**config.mk**
```make
export PLATFORM = asap7
export DESIGN_NAME = mem_arbiter
export DESIGN_NICKNAME = d
export VERILOG_FILES = /design/src/rtl/mem_arb_pkg.sv /design/src/rtl/arb_priority.sv /design/src/rtl/mem_arbiter.sv
export SDC_FILE = /design/constraint.sdc
export NUM_CORES = 1
export LEC_CHECK = 0
export ABC_AREA = 1
export BUFFER_PORTS_ARGS = -buffer_cell BUFx4_ASAP7_75t_R
export CAP_MARGIN = 20
export CORE_AREA = 2.5 2.5 12.8 13
export CORNER = BC
export DETAILED_ROUTE_END_ITERATION = 10
export DIE_AREA = 0 0 15.3 15.5
export PLACE_DENSITY = 0.77
export SLEW_MARGIN = 25
export SYNTH_ARGS = -nofsm -noshare
export SYNTH_HDL_FRONTEND = slang
export SYNTH_HIERARCHICAL = 1
export SYNTH_MINIMUM_KEEP_SIZE = 0
export SYNTH_SLANG_ARGS = --single-unit
```
**constraint.sdc**
```tcl
# times in ps, capacitances in fF
create_clock -name clk -period 180 [get_ports clk]
set_clock_uncertainty 5 [all_clocks]
set_input_delay 9 -clock clk [delete_from_list [all_inputs] [get_ports clk]]
set_output_delay 9 -clock clk [all_outputs]
set_load 5 [all_outputs]
```
**src/rtl/mem_arb_pkg.sv**
```systemverilog
// rtl/mem_arb_pkg.sv - shared types and defaults for the two-port memory arbiter
package mem_arb_pkg;

  typedef enum logic {
    IDLE = 1'b0,
    RESP = 1'b1
  } arb_state_t;

  typedef enum logic {
    REQ_IF = 1'b0,
    REQ_D  = 1'b1
  } req_id_t;

  localparam int DEFAULT_MAX_WAIT = 8;

endpackage

```
**src/rtl/arb_priority.sv**
```systemverilog
// rtl/arb_priority.sv - winner selection between fetch and data requesters
// MEM_ARB_ROUND_ROBIN_EN selects alternating priority instead of data-first with starvation override.
module arb_priority
  import mem_arb_pkg::*;
#(
  parameter int MAX_WAIT = DEFAULT_MAX_WAIT
) (
  input  logic    clk,
  input  logic    rst,
  input  logic    arb_en,
  input  logic    if_req,
  input  logic    d_req,
  output logic    gnt_any,
  output req_id_t winner
);

  logic if_wins;

  assign gnt_any = arb_en && (if_req || d_req);
  assign winner  = if_wins ? REQ_IF : REQ_D;

`ifdef MEM_ARB_ROUND_ROBIN_EN
  req_id_t last_q, last_d;

  // On contention the port that did not win last time goes first.
  always_comb begin
    if_wins = if_req && (!d_req || (last_q == REQ_D));
    last_d  = gnt_any ? winner : last_q;
  end

  always_ff @(posedge clk) begin
    if (rst) begin
      last_q <= REQ_IF;
    end else begin
      last_q <= last_d;
    end
  end
`else
  localparam int CNT_W = $clog2(MAX_WAIT + 1);
  localparam logic [CNT_W-1:0] WAIT_MAX = CNT_W'(MAX_WAIT);

  logic [CNT_W-1:0] wait_q, wait_d;

  // Counts IDLE cycles a fetch is refused; at saturation fetch overrides data.
  always_comb begin
    if_wins = if_req && (!d_req || (wait_q == WAIT_MAX));
    wait_d  = wait_q;
    if (!if_req || (gnt_any && if_wins)) begin
      wait_d = '0;
    end else if (arb_en && (wait_q != WAIT_MAX)) begin
      wait_d = wait_q + CNT_W'(1);
    end
  end

  always_ff @(posedge clk) begin
    if (rst) begin
      wait_q <= '0;
    end else begin
      wait_q <= wait_d;
    end
  end
`endif

endmodule

```
**src/rtl/mem_arbiter.sv**
```systemverilog
// rtl/mem_arbiter.sv - two-cycle grant/response arbiter between fetch and data ports
// MEM_ARB_ROUND_ROBIN_EN selects round-robin arbitration inside arb_priority.
module mem_arbiter
  import mem_arb_pkg::*;
#(
  parameter int DATA_W   = 32,
  parameter int MAX_WAIT = DEFAULT_MAX_WAIT
) (
  input  logic              clk,
  input  logic              rst,
  input  logic              if_req,
  input  logic              if_we,
  input  logic [DATA_W-1:0] if_addr,
  input  logic [DATA_W-1:0] if_wdata,
  input  logic [2:0]        if_funct3,
  output logic              if_gnt,
  output logic              if_rvalid,
  output logic [DATA_W-1:0] if_rdata,
  input  logic              d_req,
  input  logic              d_we,
  input  logic [DATA_W-1:0] d_addr,
  input  logic [DATA_W-1:0] d_wdata,
  input  logic [2:0]        d_funct3,
  output logic              d_gnt,
  output logic              d_rvalid,
  output logic [DATA_W-1:0] d_rdata,
  output logic              memory_write_en,
  output logic [DATA_W-1:0] memory_write_address,
  output logic [DATA_W-1:0] memory_write,
  output logic [DATA_W-1:0] memory_read_address,
  output logic [2:0]        memory_funct3,
  input  logic [DATA_W-1:0] memory_read_value,
  output logic              busy
);

  arb_state_t state_q, state_d;
  req_id_t    gnt_id_q, gnt_id_d;
  logic       gnt_we_q, gnt_we_d;
  logic       arb_en, gnt_any, sel_d, resp_valid;
  req_id_t    winner;

  assign arb_en = (state_q == IDLE) && !rst;

  arb_priority #(
    .MAX_WAIT (MAX_WAIT)
  ) u_arb_priority (
    .clk     (clk),
    .rst     (rst),
    .arb_en  (arb_en),
    .if_req  (if_req),
    .d_req   (d_req),
    .gnt_any (gnt_any),
    .winner  (winner)
  );

  assign sel_d  = (winner == REQ_D);
  assign if_gnt = gnt_any && !sel_d;
  assign d_gnt  = gnt_any && sel_d;

  always_comb begin
    memory_write_address = sel_d ? d_addr : if_addr;
    memory_read_address  = memory_write_address;
    memory_write         = sel_d ? d_wdata : if_wdata;
    memory_funct3        = sel_d ? d_funct3 : if_funct3;
    memory_write_en      = gnt_any && (sel_d ? d_we : if_we);
  end

  always_comb begin
    state_d  = state_q;
    gnt_id_d = gnt_id_q;
    gnt_we_d = gnt_we_q;
    case (state_q)
      IDLE: begin
        if (gnt_any) begin
          state_d  = RESP;
          gnt_id_d = winner;
          gnt_we_d = sel_d ? d_we : if_we;
        end
      end
      default: state_d = IDLE;
    endcase
  end

  always_ff @(posedge clk) begin
    if (rst) begin
      state_q  <= IDLE;
      gnt_id_q <= REQ_IF;
      gnt_we_q <= 1'b0;
    end else begin
      state_q  <= state_d;
      gnt_id_q <= gnt_id_d;
      gnt_we_q <= gnt_we_d;
    end
  end

  // A reset landing in RESP drops the response outright.
  assign resp_valid = (state_q == RESP) && !rst;

  always_comb begin
    if_rvalid = resp_valid && (gnt_id_q == REQ_IF);
    d_rvalid  = resp_valid && (gnt_id_q == REQ_D);
    if_rdata  = (if_rvalid && !gnt_we_q) ? memory_read_value : '0;
    d_rdata   = (d_rvalid && !gnt_we_q) ? memory_read_value : '0;
  end

  assign busy = (state_q == RESP);

endmodule

```
**After elaboration in Yosys (flattened, before gate mapping)**

Cells that the tools add are included.
Widths: inputs -> output; s select.

- Bits in registers: 7
- Input port bits: 172
- Output and inout bits: 169
- Word-level logic and storage cells: 39

- Add/sub/neg operators: 1
- Eq/ne operators: 2
- Mux-type cells: 8
- Bitwise gates (word level): 2
- Reduce and logical (&&, ||, !) cells: 22

Operators by type and width:

| operator | number |
|---|---|
| $mux 32 | 4 |
| $logic_and 1x1->1 | 12 |
| $add 4x1->4 const B | 1 |
| $eq 4x4->1 const B | 1 |
| $logic_not 1->1 | 4 |
| $ne 4x4->1 const B | 1 |
| $reduce_or 2->1 | 2 |
| $logic_or 1x1->1 | 3 |
| $mux 1 | 3 |
| $mux 3 | 1 |
| $not 1->1 | 2 |
| $reduce_and 2->1 | 1 |

**Logic depth before layout (Yosys ltp)**

Gate-level depths: netlist of the first run.

- Word-level depth: 6
- Gate-level depth with buffers: 10
- Depth with buffers taken out: 8

**Hierarchy**

The synthesis of the first run kept the hierarchy.

By module, submodules not included:

| module | times used | cells an instance | area each (um2) | seq. area each (um2) |
|---|---|---|---|---|
| mem_arbiter | 1 | 314 | 26.769 | 0.875 |
| arb_priority | 1 | 36 | 4.389 | 1.166 |

**Worst setup path before layout of the first run**

No wires, ideal clock.

- Kind: register to output
- Start point: register u_arb_priority.wait_q[2]
- End point: output memory_write_address[5]
- Arrival time: 198.4 ps
- Slack: -32.4 ps
- Cell stages (with the launch flop): 10
- Path buffers: 3
- Path through: DFFHQNx1 -> INVx4 -> NOR2x2 -> AOI21x1 -> OR2x2 -> BUFx6f -> BUFx2 -> AND2x2 -> AO21x1 -> BUFx2

- Longest elaborated chain between the ends: 4

RTL lines:

| what | line | text |
|---|---|---|
| start: declaration | arb_priority.sv:42 | `logic [CNT_W-1:0] wait_q, wait_d;` |
| start signal: assignment | arb_priority.sv:59 | `wait_q <= wait_d;` |
| $eq 4x4->1 | arb_priority.sv:46 | `if_wins = if_req && (!d_req \|\| (wait_q == WAIT_MAX));` |
| $logic_or 1x1->1 | arb_priority.sv:46 |  |
| $logic_and 1x1->1 | arb_priority.sv:46 |  |
| $mux 32 | mem_arbiter.sv:61 | `memory_write_address = sel_d ? d_addr : if_addr;` |
| end: declaration | mem_arbiter.sv:28 | `output logic [DATA_W-1:0] memory_write_address,` |

No other way between the ends.

**Worst setup path in the final report of the first run**

- Start point: register u_arb_priority.wait_q[2]
- End point: output memory_write[5]

- Longest elaborated chain between the ends: 4

RTL lines:

| what | line | text |
|---|---|---|
| $eq 4x4->1 | arb_priority.sv:46 |  |
| $logic_or 1x1->1 | arb_priority.sv:46 |  |
| $logic_and 1x1->1 | arb_priority.sv:46 |  |
| $mux 32 | mem_arbiter.sv:63 | `memory_write = sel_d ? d_wdata : if_wdata;` |
| end: declaration | mem_arbiter.sv:29 | `output logic [DATA_W-1:0] memory_write,` |

No other way between the ends.

==> summary.md, run 1 <==
| Metric | Value |
|---|---|
| Combined area of all synthesized cells | `31.16 um2` |
| Smallest hold slack | `4.407 ps` |
| Clock root buffer | `BUFx2_ASAP7_75t_R` |
| Area after detailed placement | `a little under 70 um2` |
| Cell count after placement | `roughly 740` |
| Sequential cell area fraction in the yosys report | `6.551%` |
| TritonCTS buffer count | `3` |
| Cell with the largest stage delay on the worst path | `DFFHQNx1_ASAP7_75t_R` |
| Transition time of the tightest slew-check pin | `48.94 ps` |
| #FFs+latches synth | `7` |
| Placeable core area | `105.3 um2` |
| Setup repair after global routing missed its margin | `true` |
| Share of the core filled with cells in the final layout | `78.73%` |
| Clock Path Buffers | `2` |
| Setup total negative slack | `-4112 ps` |
| Fillcell total | `approximately 440` |
| Largest net degree at the start of global routing | `26` |
| Max Clk Rate | `4.488 GHz` |
| DRC marker count from the first detailed-route iteration | `about 130` |
| GRT Util Overall | `10.30%` |
| Critical Path AT | `about 210 ps` |
| Final critical-path required period | `222.8 ps` |
| Routed length on M3 | `926 um` |
| Horizontal extent of the die | `approximately 15 um` |
| Detailed-route vias per instance | `5.916` |
| Total Wirelength | `2.338 mm` |
| Endpoint class of the critical path | `output pin` |
| Via count | `4532` |
| Final number of setup-violating endpoints | `152` |
| Worst voltage drop across the vdd grid | `roughly 0.0057 V` |
| Levels on crit path | `8` |
| Maximum fanout encountered on the critical timing path | `6` |
| Number of buffer and inverter instances along the worst setup path | `3` |
| Cell type with the largest total area after synthesis | `AND2x2_ASAP7_75t_R` |
| Number of violations of the max-capacitance limit | `0` |
| Kind of cell adding the most delay to the critical path | `simple AND/OR/NAND/NOR gates` |
| CP Launch Point | `u_arb_priority/wait_q[2]$_SDFFE_PP0P_` |
| Clock latency at the later pin of the worst-skew pair | `27 ps` |
| Cell types with the largest area share after synthesis | `AND2x2_ASAP7_75t_R (20%), NOR2x1_ASAP7_75t_R (20%), AO21x1_ASAP7_75t_R (19%)` |
| Area fraction of the dominant cell type after synthesis | `20.22%` |
| M2 routed wirelength after detailed routing | `555 um` |
| Overflow left after global routing | `0` |
| Wire per inst | `3.052 um` |
| Net total in the final layout | `863` |
| Post-synthesis net count | `522` |
| Peak per-stage delay on the critical path | `46 ps` |
| Endpoint of the lowest-slack register-to-register path | `gnt_we_q$_SDFFE_PP0P_` |
| End point of the critical path | `memory_write[5]` |
| Fraction of final layout cells sized beyond drive strength 1 | `approximately nine tenths` |
| Endpoint required time on the critical path | `166 ps` |
| Final design area excluding fillers | `approximately 83 um2` |
| Post-synthesis average cell area | `0.08902 um2` |
| Count of antenna-violating nets left after detailed routing | `0` |
| Drc violations | `0` |
| Worst-path cell chain | `INVx4 > NOR2x2 > AOI21x1 > OR2x6 > BUFx6f > AND2x2 > AO21x2 > BUFx4` |
| Sum of M4 wire segment lengths after detailed routing | `429 um` |
| TritonCTS clock tree | `done` |
| Yosys synthesis warning count | `33` |
| Hold Crit Class | `in2reg` |
| Setup slack of the critical path after layout | `-42.83 ps` |
| Number of instances in the synthesized netlist | `350` |
| Outcome | `complete, but fails checks` |
| Pins Over Slew Limit | `0` |
| Slew headroom | `84.71%` |
| Worst reg2reg path depth | `10` |
| # rows | `38` |
| Number of distinct library cell variants in the gate-level netlist after synthesis | `21` |
| Detailed-router iteration count before antenna repair | `4` |
| Setup crit start kind | `register` |
| Antenna Diode Count | `0` |
| Hold Fails Final Rpt | `0` |
| Vias in the first global route | `4365` |
| Violations in the final reports | `negative setup slack` |
| Die extent in y | `15.50 um` |
| Die Area | `237.2 um2` |
| Worst Setup Path Type | `reg2out` |
| Dpl hpwl | `1.946 mm` |
| Non-Filler Instances | `766` |
| Wire length of the first global-routing pass | `about 2.9 mm` |
| Number of input and output port buffers inserted | `340` |
| Number of levels in the clock H-tree | `1` |
| Starting density of the core | `29.60%` |
| Clock-pin slew of the registers on the worst-case setup and hold paths | `11 ps` |
| Pwr/cell area | `10130 nW/um2` |
| Relative area change from synthesis to final layout | `166.0%` |
| Gp weighted congestion | `approximately 0.57` |
| Internal reg-to-reg setup slack | `-8 ps` |
| Final worst-path cycle share | `123.8%` |
| Leakage | `between 70 and 80 nW` |
| I/O pin cnt | `341` |
| Clock net sink count | `7` |
| Reg2Reg Launch Point | `u_arb_priority/wait_q[2]$_SDFFE_PP0P_` |
[area by class of cell]
cell class	instances	area [um2]	area share, %
clock buffers	4	0.2916	0.3519
inverters	46	2.216	2.674
multi-input cells	245	28.59	34.50
flip-flops and latches	7	2.070	2.498
well taps	76	2.216	2.674
repair buffers	387	47.40	57.20
repair inverters	1	0.08748	0.1056
[cell families (layout without fill, tap and decap cells)]
| logic type | after synthesis | in the layout | share of synthesized area [%] |
|---|---|---|---|
| xor gates and xnor gates | 3 | 3 | 1.544 |
| and+or+nand+nor | 162 | 163 | 47.54 |
| DFF | 7 | 7 | 6.551 |
| AOI/OAI and AO/OA | 79 | 79 | 23.26 |
| buffers and inverters | 99 | 438 | 21.10 |
[stage by stage]
step / worst slack (ps) / total power, mW
floorplan: -15.11 / 0.4401
global placement: -21.47 / 0.6753
detailed placement: -23.33 / 0.6783
CTS: -40.18 / 0.7569
global route: -49.37 / 0.8640
finish: -42.83 / 0.8399
[state kept, by name, indices dropped and copies added, names as in the netlist]
register / flops
u_arb_priority/wait_q: 4
busy: 1
gnt_id_q: 1
gnt_we_q: 1
[cell usage in the layout (no fill, tap or decap), drive strengths merged]
master	count
AOI21	7
OAI21	4
AND3	1
XNOR2	1
OR2	2
XOR2	2
BUF	391
AO21	67
DFFHQN	7
AND2	73
INV	47
NAND2	10
OA21	1
NAND3	2
NOR2	75
[synthesized netlist by cell type (all sizes together)]
| master | number |
|---|---|
| AND2 | 73 |
| AND3 | 1 |
| AO21 | 67 |
| AOI21 | 7 |
| BUF | 53 |
| DFFHQN | 7 |
| INV | 46 |
| NAND2 | 10 |
| NAND3 | 2 |
| NOR2 | 75 |
| OA21 | 1 |
| OAI21 | 4 |
| OR2 | 1 |
| XNOR2 | 1 |
| XOR2 | 2 |
[worst min-delay path by stage]
stage                     slack [ps]  from                    end  depth (start not counted)
after CTS                          5   rst  gnt_id_q$_SDFFE_PP0P_                          3
final                              4   rst  gnt_id_q$_SDFFE_PP0P_                          3
after global routing               4   rst  gnt_id_q$_SDFFE_PP0P_                          3
after detailed placement          21   rst  gnt_id_q$_SDFFE_PP0P_                          2
after global placement            21   rst  gnt_id_q$_SDFFE_PP0P_                          2
after floorplan                   -1   rst  gnt_id_q$_SDFFE_PP0P_                          1
[power breakdown]
| group | switching (mW) | internal, mW |
|---|---|---|
| combinational | 0.317 | 0.405 |
| sequential | 0.00396 | 0.0623 |
| clock | 0.0221 | 0.0293 |
| total | 0.343 | 0.497 |
[routing by layer]
metal	global-route usage (%)	share of wire, %
M2	13.67	24
M3	17.44	40
M4	10.70	18
M5	10.35	18
M6	0	0
M7	0	0
[timing repair]
item / 4_1_cts / 5_1_grt
setup endpoints to repair: 162 / 167
setup buffers: 3 / 5
pin swaps: 4 / 24
endpoints found under the hold margin: 2 / 0
gates resized for setup: 107 / 286
cloned: 5 / 12
hold buffers: 1 / 0
[worst reg2reg max path: stages, from the launching register on]
cell,delay (ps)
DFFHQNx1_ASAP7_75t_R,45
INVx4_ASAP7_75t_R,10
NOR2x2_ASAP7_75t_R,9
AOI21x1_ASAP7_75t_R,16
OR2x6_ASAP7_75t_R,28
INVx8_ASAP7_75t_R,13
BUFx12f_ASAP7_75t_R,17
NAND2x2_ASAP7_75t_R,9
BUFx3_ASAP7_75t_R,14
AOI21x1_ASAP7_75t_R,8
NOR2x1_ASAP7_75t_R,8
Note: power is estimated with default switching activity, not from simulation.
==> run 2: changes to the inputs <==
MAX_ROUTING_LAYER = M5   (was not set)
==> run 2 against run 1 <==
  * Non-clock buffer count decreased by 10
  * Sequential cell count unchanged
  * Largest cell class unchanged
  * Power decreased by 5.9%
  * The flow still finishes with violations (negative setup slack)
  * Die area unchanged
==> summary.md, run 2 (same netlist as run 1, synthesis figures left out) <==
| Metric | Value |
|---|---|
| Transition time of the tightest slew-check pin | `47.66 ps` |
| Starting density of the core | `29.60%` |
| Relative area change from synthesis to final layout | `148.7%` |
| Final critical-path required period | `223.1 ps` |
| Max FFs per register | `4` |
| Placeable core area | `105.3 um2` |
| Net total in the final layout | `851` |
| Via count | `around 4400` |
| Leakage | `63.20 nW` |
| Kind of cell adding the most delay to the critical path | `simple AND/OR/NAND/NOR gates` |
| Violations in the final reports | `negative setup slack` |
| Leading cell types in the layout, fill and taps excluded | `BUFx4_ASAP7_75t_R (238), BUFx6f_ASAP7_75t_R (100), AND2x2_ASAP7_75t_R (68)` |
| Maximum fanout encountered on the critical timing path | `12` |
| Final worst-path cycle share | `124.0%` |
| Number of buffer and inverter instances along the worst setup path | `3` |
| TritonCTS buffer count | `3` |
| Number of levels in the clock H-tree | `1` |
| Worst voltage drop across the vdd grid | `approximately 0.0063 V` |
| Slew headroom | `85.11%` |
| Hold Fails Final Rpt | `0` |
| # rows | `38` |
| Share of the core filled with cells in the final layout | `73.60%` |
| Cell with the largest stage delay on the worst path | `DFFHQNx1_ASAP7_75t_R` |
| Most frequent standard cell in the layout excluding fill and tap cells | `BUFx4_ASAP7_75t_R` |
| Total Wirelength | `2.245 mm` |
| Endpoint required time on the critical path | `166 ps` |
| Largest net degree at the start of global routing | `26` |
| Hold Crit Class | `in2reg` |
| Cell count after placement | `737` |
| I/O pin cnt | `around 340` |
| Die extent in y | `around 16 um` |
| Dpl hpwl | `1.940 mm` |
| Critical Path AT | `about 210 ps` |
| M2 routed wirelength after detailed routing | `roughly 620 um` |
| Count of antenna-violating nets left after detailed routing | `0` |
| Pwr/cell area | `between 10000 and 15000 nW/um2` |
| Horizontal extent of the die | `15.30 um` |
| Clock net sink count | `7` |
| Sum of M4 wire segment lengths after detailed routing | `338 um` |
| Max Clk Rate | `between 4 and 5 GHz` |
| Peak per-stage delay on the critical path | `~46 ps` |
| Setup repair after global routing missed its margin | `true` |
| Clock latency at the later pin of the worst-skew pair | `27 ps` |
| Clock-pin slew of the registers on the worst-case setup and hold paths | `between 10 and 15 ps` |
| Setup slack of the critical path after layout | `-43.11 ps` |
| Worst-path cell chain | `INVx4 > NOR2x2 > AOI21x1 > OR2x6 > BUFx6f > AND2x2 > AO21x2 > BUFx4` |
| Detailed-route vias per instance | `just under 6` |
| Detailed-router iteration count before antenna repair | `3` |
| Largest reg by FF count | `u_arb_priority/wait_q` |
| Endpoint class of the critical path | `output pin` |
| Non-Filler Instances | `between 700 and 800` |
| Wire length of the first global-routing pass | `2.957 mm` |
| Number of input and output port buffers inserted | `340` |
| Worst Setup Path Type | `reg2out` |
| Die Area | `approximately 240 um2` |
| Gp weighted congestion | `roughly 0.61` |
| GRT Util Overall | `13.48%` |
| Routed length on M3 | `971 um` |
| Setup crit start kind | `register` |
| Number of violations of the max-capacitance limit | `0` |
| Area after detailed placement | `67.37 um2` |
| Final number of setup-violating endpoints | `145` |
| Clock Path Buffers | `2` |
| Final design area excluding fillers | `77.48 um2` |
| DRC marker count from the first detailed-route iteration | `63` |
| TritonCTS clock tree | `done` |
| Wire per inst | `2.977 um` |
| Overflow left after global routing | `0` |
| Drc violations | `0` |
| Pins Over Slew Limit | `0` |
| Outcome | `complete, but fails checks` |
| Antenna Diode Count | `0` |
| Clock root buffer | `BUFx2_ASAP7_75t_R` |
| Fraction of final layout cells sized beyond drive strength 1 | `85.69%` |
| Vias in the first global route | `4331` |
==> run 2: changes by cell type in the layout (fill, tap and decap cells not counted), sizes merged <==
cell | previous run | this run
BUF | 391 | 381
INV | 47 | 46
OR2 | 2 | 1
==> run 2: final timing paths <==
check | cells after the start | to | slack, ps | startpoint
worst max-delay path | 8 | memory_read_address[9] | -43 | u_arb_priority/wait_q[2]$_SDFFE_PP0P_
worst min-delay path | 3 | gnt_id_q$_SDFFE_PP0P_ | 3 | rst
worst max register to register | 10 | gnt_we_q$_SDFFE_PP0P_ | 2 | u_arb_priority/wait_q[2]$_SDFFE_PP0P_
worst min register to register | 4 | gnt_id_q$_SDFFE_PP0P_ | 58 | gnt_id_q$_SDFFE_PP0P_
==> run 2: per-stage QoR <==
step / power, mW / TNS (ps) / setup slack, ps / hold WS (ps)
after floorplan: 0.4401 / -650.2 / -15.11 / -1.266
after global placement: 0.6762 / -1903 / -21.80 / 21.18
after detailed placement: 0.6787 / -2024 / -24.07 / 21.68
after CTS: 0.7533 / -3941 / -40.08 / 3.616
after global routing: 0.8140 / -5235 / -51.27 / 2.623
final: 0.7899 / -4135 / -43.11 / 3.109
==> run 2: timing repair <==
item                                    4_1_cts  5_1_grt
hold buffers                                  1        0
pin swaps                                     4        9
gates resized for setup                     117      163
hold endpoints to repair                      2        0
endpoints found under the setup margin      155      167
cloned                                        6        1
setup buffers                                 3        3
==> run 2: metal layers <==
layer / global-route usage (%) / up-vias / part of all wire [%]
M3: 18.90 / 417 / 43
M1: - / 1686 / -
M7: - / - / 0
M5: 8.123 / 0 / 14
M4: 7.812 / 234 / 15
M6: - / 0 / 0
M2: 16.75 / 2052 / 27
==> run 2: tightest hold or removal path: cells and delay by family <==
family	cells	cell delay [ps]
buffers and inverters	2	30
AO/OA/AOI/OAI	1	7
==> run 2: area by class of cell <==
| class | instances | area, um2 |
|---|---|---|
| clock buffers | 4 | 0.2916 |
| well taps | 76 | 2.216 |
| repair buffers | 377 | 43.96 |
| inverters | 46 | 2.172 |
| fillers | 475 | 27.79 |
| multi-input cells | 244 | 26.78 |
| flip-flops and latches | 7 | 2.056 |
==> run 2: where the power goes <==
part           leakage (nW)  internal [mW]  switching (mW)
clock                 0.174         0.0293          0.0222
combinational          61.8          0.373           0.300
sequential             1.19         0.0621         0.00308
==> run 3: changes to the inputs <==
TNS_END_PERCENT = 10   (was not set)
==> run 3 against run 2 <==
  * The flow still finishes with violations (negative setup slack)
  * Clock power up 3.9%
  * Combinational power up 3.9%
  * Critical path depth unchanged
  * Die area unchanged
  * Sequential cell count unchanged
  * Highest routed layer unchanged
==> summary.md, run 3 (same netlist as run 1, synthesis figures left out) <==
| Metric | Value |
|---|---|
| Number of levels in the clock H-tree | `1` |
| Slew headroom | `84.64%` |
| Power, Total | `a little over 800 uW` |
| Final worst-path cycle share | `121.7%` |
| Area after detailed placement | `66.89 um2` |
| Gp weighted congestion | `0.6047` |
| Final design area excluding fillers | `75.74 um2` |
| Largest net degree at the start of global routing | `27` |
| Starting density of the core | `29.60%` |
| Setup total negative slack | `-3818 ps` |
| Worst Setup Path Type | `reg2out` |
| Via count | `4317` |
| Critical Path AT | `roughly 200 ps` |
| Area of combinational cells with multiple inputs | `about 24 um2` |
| Die Area | `~240 um2` |
| Leading cell types in the layout, fill and taps excluded | `BUFx4_ASAP7_75t_R (183), BUFx6f_ASAP7_75t_R (116), NOR2x1_ASAP7_75t_R (70)` |
| Placeable core area | `between 100 and 150 um2` |
| Clock root buffer | `BUFx2_ASAP7_75t_R` |
| Most frequent standard cell in the layout excluding fill and tap cells | `BUFx4_ASAP7_75t_R` |
| Max FFs per register | `4` |
| Relative area change from synthesis to final layout | `143.1%` |
| Number of violations of the max-capacitance limit | `0` |
| Fraction of final layout cells sized beyond drive strength 1 | `between 70% and 80%` |
| Largest reg by FF count | `u_arb_priority/wait_q` |
| Final critical-path required period | `between 200 and 250 ps` |
| Overflow left after global routing | `0` |
| Count of antenna-violating nets left after detailed routing | `0` |
| Clock latency at the later pin of the worst-skew pair | `28 ps` |
| Worst voltage drop across the vdd grid | `0.006079 V` |
| Setup slack at placement | `-14.86 ps` |
| Final number of setup-violating endpoints | `152` |
| Clock net sink count | `7` |
| Sequential cell area | `2.041 um2` |
| DRC marker count from the first detailed-route iteration | `54` |
| Clock-pin slew of the registers on the worst-case setup and hold paths | `12 ps` |
| Endpoint required time on the critical path | `166 ps` |
| Transition time of the tightest slew-check pin | `49.15 ps` |
| I/O pin cnt | `341` |
| Leakage | `61.13 nW` |
| Setup crit start kind | `register` |
| GRT Util Overall | `13.44%` |
| Fillcell total | `494` |
| Drc violations | `0` |
| Hold Fails Final Rpt | `0` |
| Pwr/cell area | `10800 nW/um2` |
| Total Wirelength | `2.151 mm` |
| Wire length of the first global-routing pass | `2.953 mm` |
| Dpl hpwl | `1.917 mm` |
| Max Clk Rate | `4.565 GHz` |
| Detailed-route vias per instance | `5.725` |
| TritonCTS clock tree | `done` |
| Clock Path Buffers | `2` |
| Detailed-router iteration count before antenna repair | `3` |
| Antenna Diode Count | `0` |
| Setup slack of the critical path after layout | `-39.05 ps` |
| Number of input and output port buffers inserted | `340` |
| Net total in the final layout | `851` |
| Hold Crit Class | `in2reg` |
| Maximum fanout encountered on the critical timing path | `7` |
| # rows | `38` |
| Vias in the first global route | `4522` |
| Violations in the final reports | `negative setup slack` |
| Endpoint class of the critical path | `output pin` |
| Setup repair after global routing missed its margin | `true` |
| Horizontal extent of the die | `15.30 um` |
| Die extent in y | `15.50 um` |
| Pins Over Slew Limit | `0` |
| Outcome | `complete, but fails checks` |
| TritonCTS buffer count | `3` |
| Smallest hold slack | `2.898 ps` |
| Wire per inst | `2.853 um` |
run 3: timing repair:
item                                   4_1_cts  5_1_grt
gates cloned                                 7        0
gates resized for setup                    255       54
hold buffers                                 1        0
endpoints found under the hold margin        2        0
setup buffers                                1        2
setup endpoints to repair                  163      167
pin swaps                                   19       15
run 3: layer usage:
layer / global-route usage, % / vias to the layer above / wire, um
M1: - / 1687 / -
M2: 14.82 / 1981 / 541
M3: 20.09 / 411 / 934
M4: 8.315 / 238 / 337
M5: 8.023 / 0 / 339
M6: - / 0 / 0
M7: - / - / 0
run 3: final cells by class:
class	instances	share of cell area, %
Timing Repair Buffer	376	59.63
Multi-Input combinational cell	245	31.51
Tap cell	76	2.926
Inverter	46	2.849
Sequential cell	7	2.695
Clock buffer	4	0.3850
run 3: final timing paths:
| kind | startpoint | end | slack, ps | cells after the start |
|---|---|---|---|---|
| max | u_arb_priority/wait_q[2]$_SDFFE_PP0P_ | memory_read_address[17] | -39 | 8 |
| min | rst | gnt_id_q$_SDFFE_PP0P_ | 3 | 3 |
| max reg2reg | u_arb_priority/wait_q[2]$_SDFFE_PP0P_ | gnt_we_q$_SDFFE_PP0P_ | 0.6 | 10 |
| min reg2reg | gnt_id_q$_SDFFE_PP0P_ | gnt_id_q$_SDFFE_PP0P_ | 57 | 4 |
run 3: per-stage QoR:
step	util [%]	instances
2_1_floorplan	-	350
3_3_place_gp	63.55	739
3_5_place_dp	63.55	739
4_1_cts	70.26	752
5_1_grt	71.95	754
6_report	71.95	754
run 3: report_power, final:
group	switching (mW)	total [mW]	internal (mW)
Clock	0.0242	0.0535	0.0293
Sequential	0.00328	0.0653	0.0620
Combinational	0.298	0.699	0.401
Total	0.325	0.818	0.493
run 3: worst max-delay path, stage by stage (launching register included):
cell and delay [ps]:
DFFHQNx1_ASAP7_75t_R 46, INVx4_ASAP7_75t_R 8, NOR2x2_ASAP7_75t_R 8, AOI21x1_ASAP7_75t_R 12
OR2x6_ASAP7_75t_R 28, BUFx12f_ASAP7_75t_R 17, AND2x2_ASAP7_75t_R 15, AO21x2_ASAP7_75t_R 21
BUFx6f_ASAP7_75t_R 15
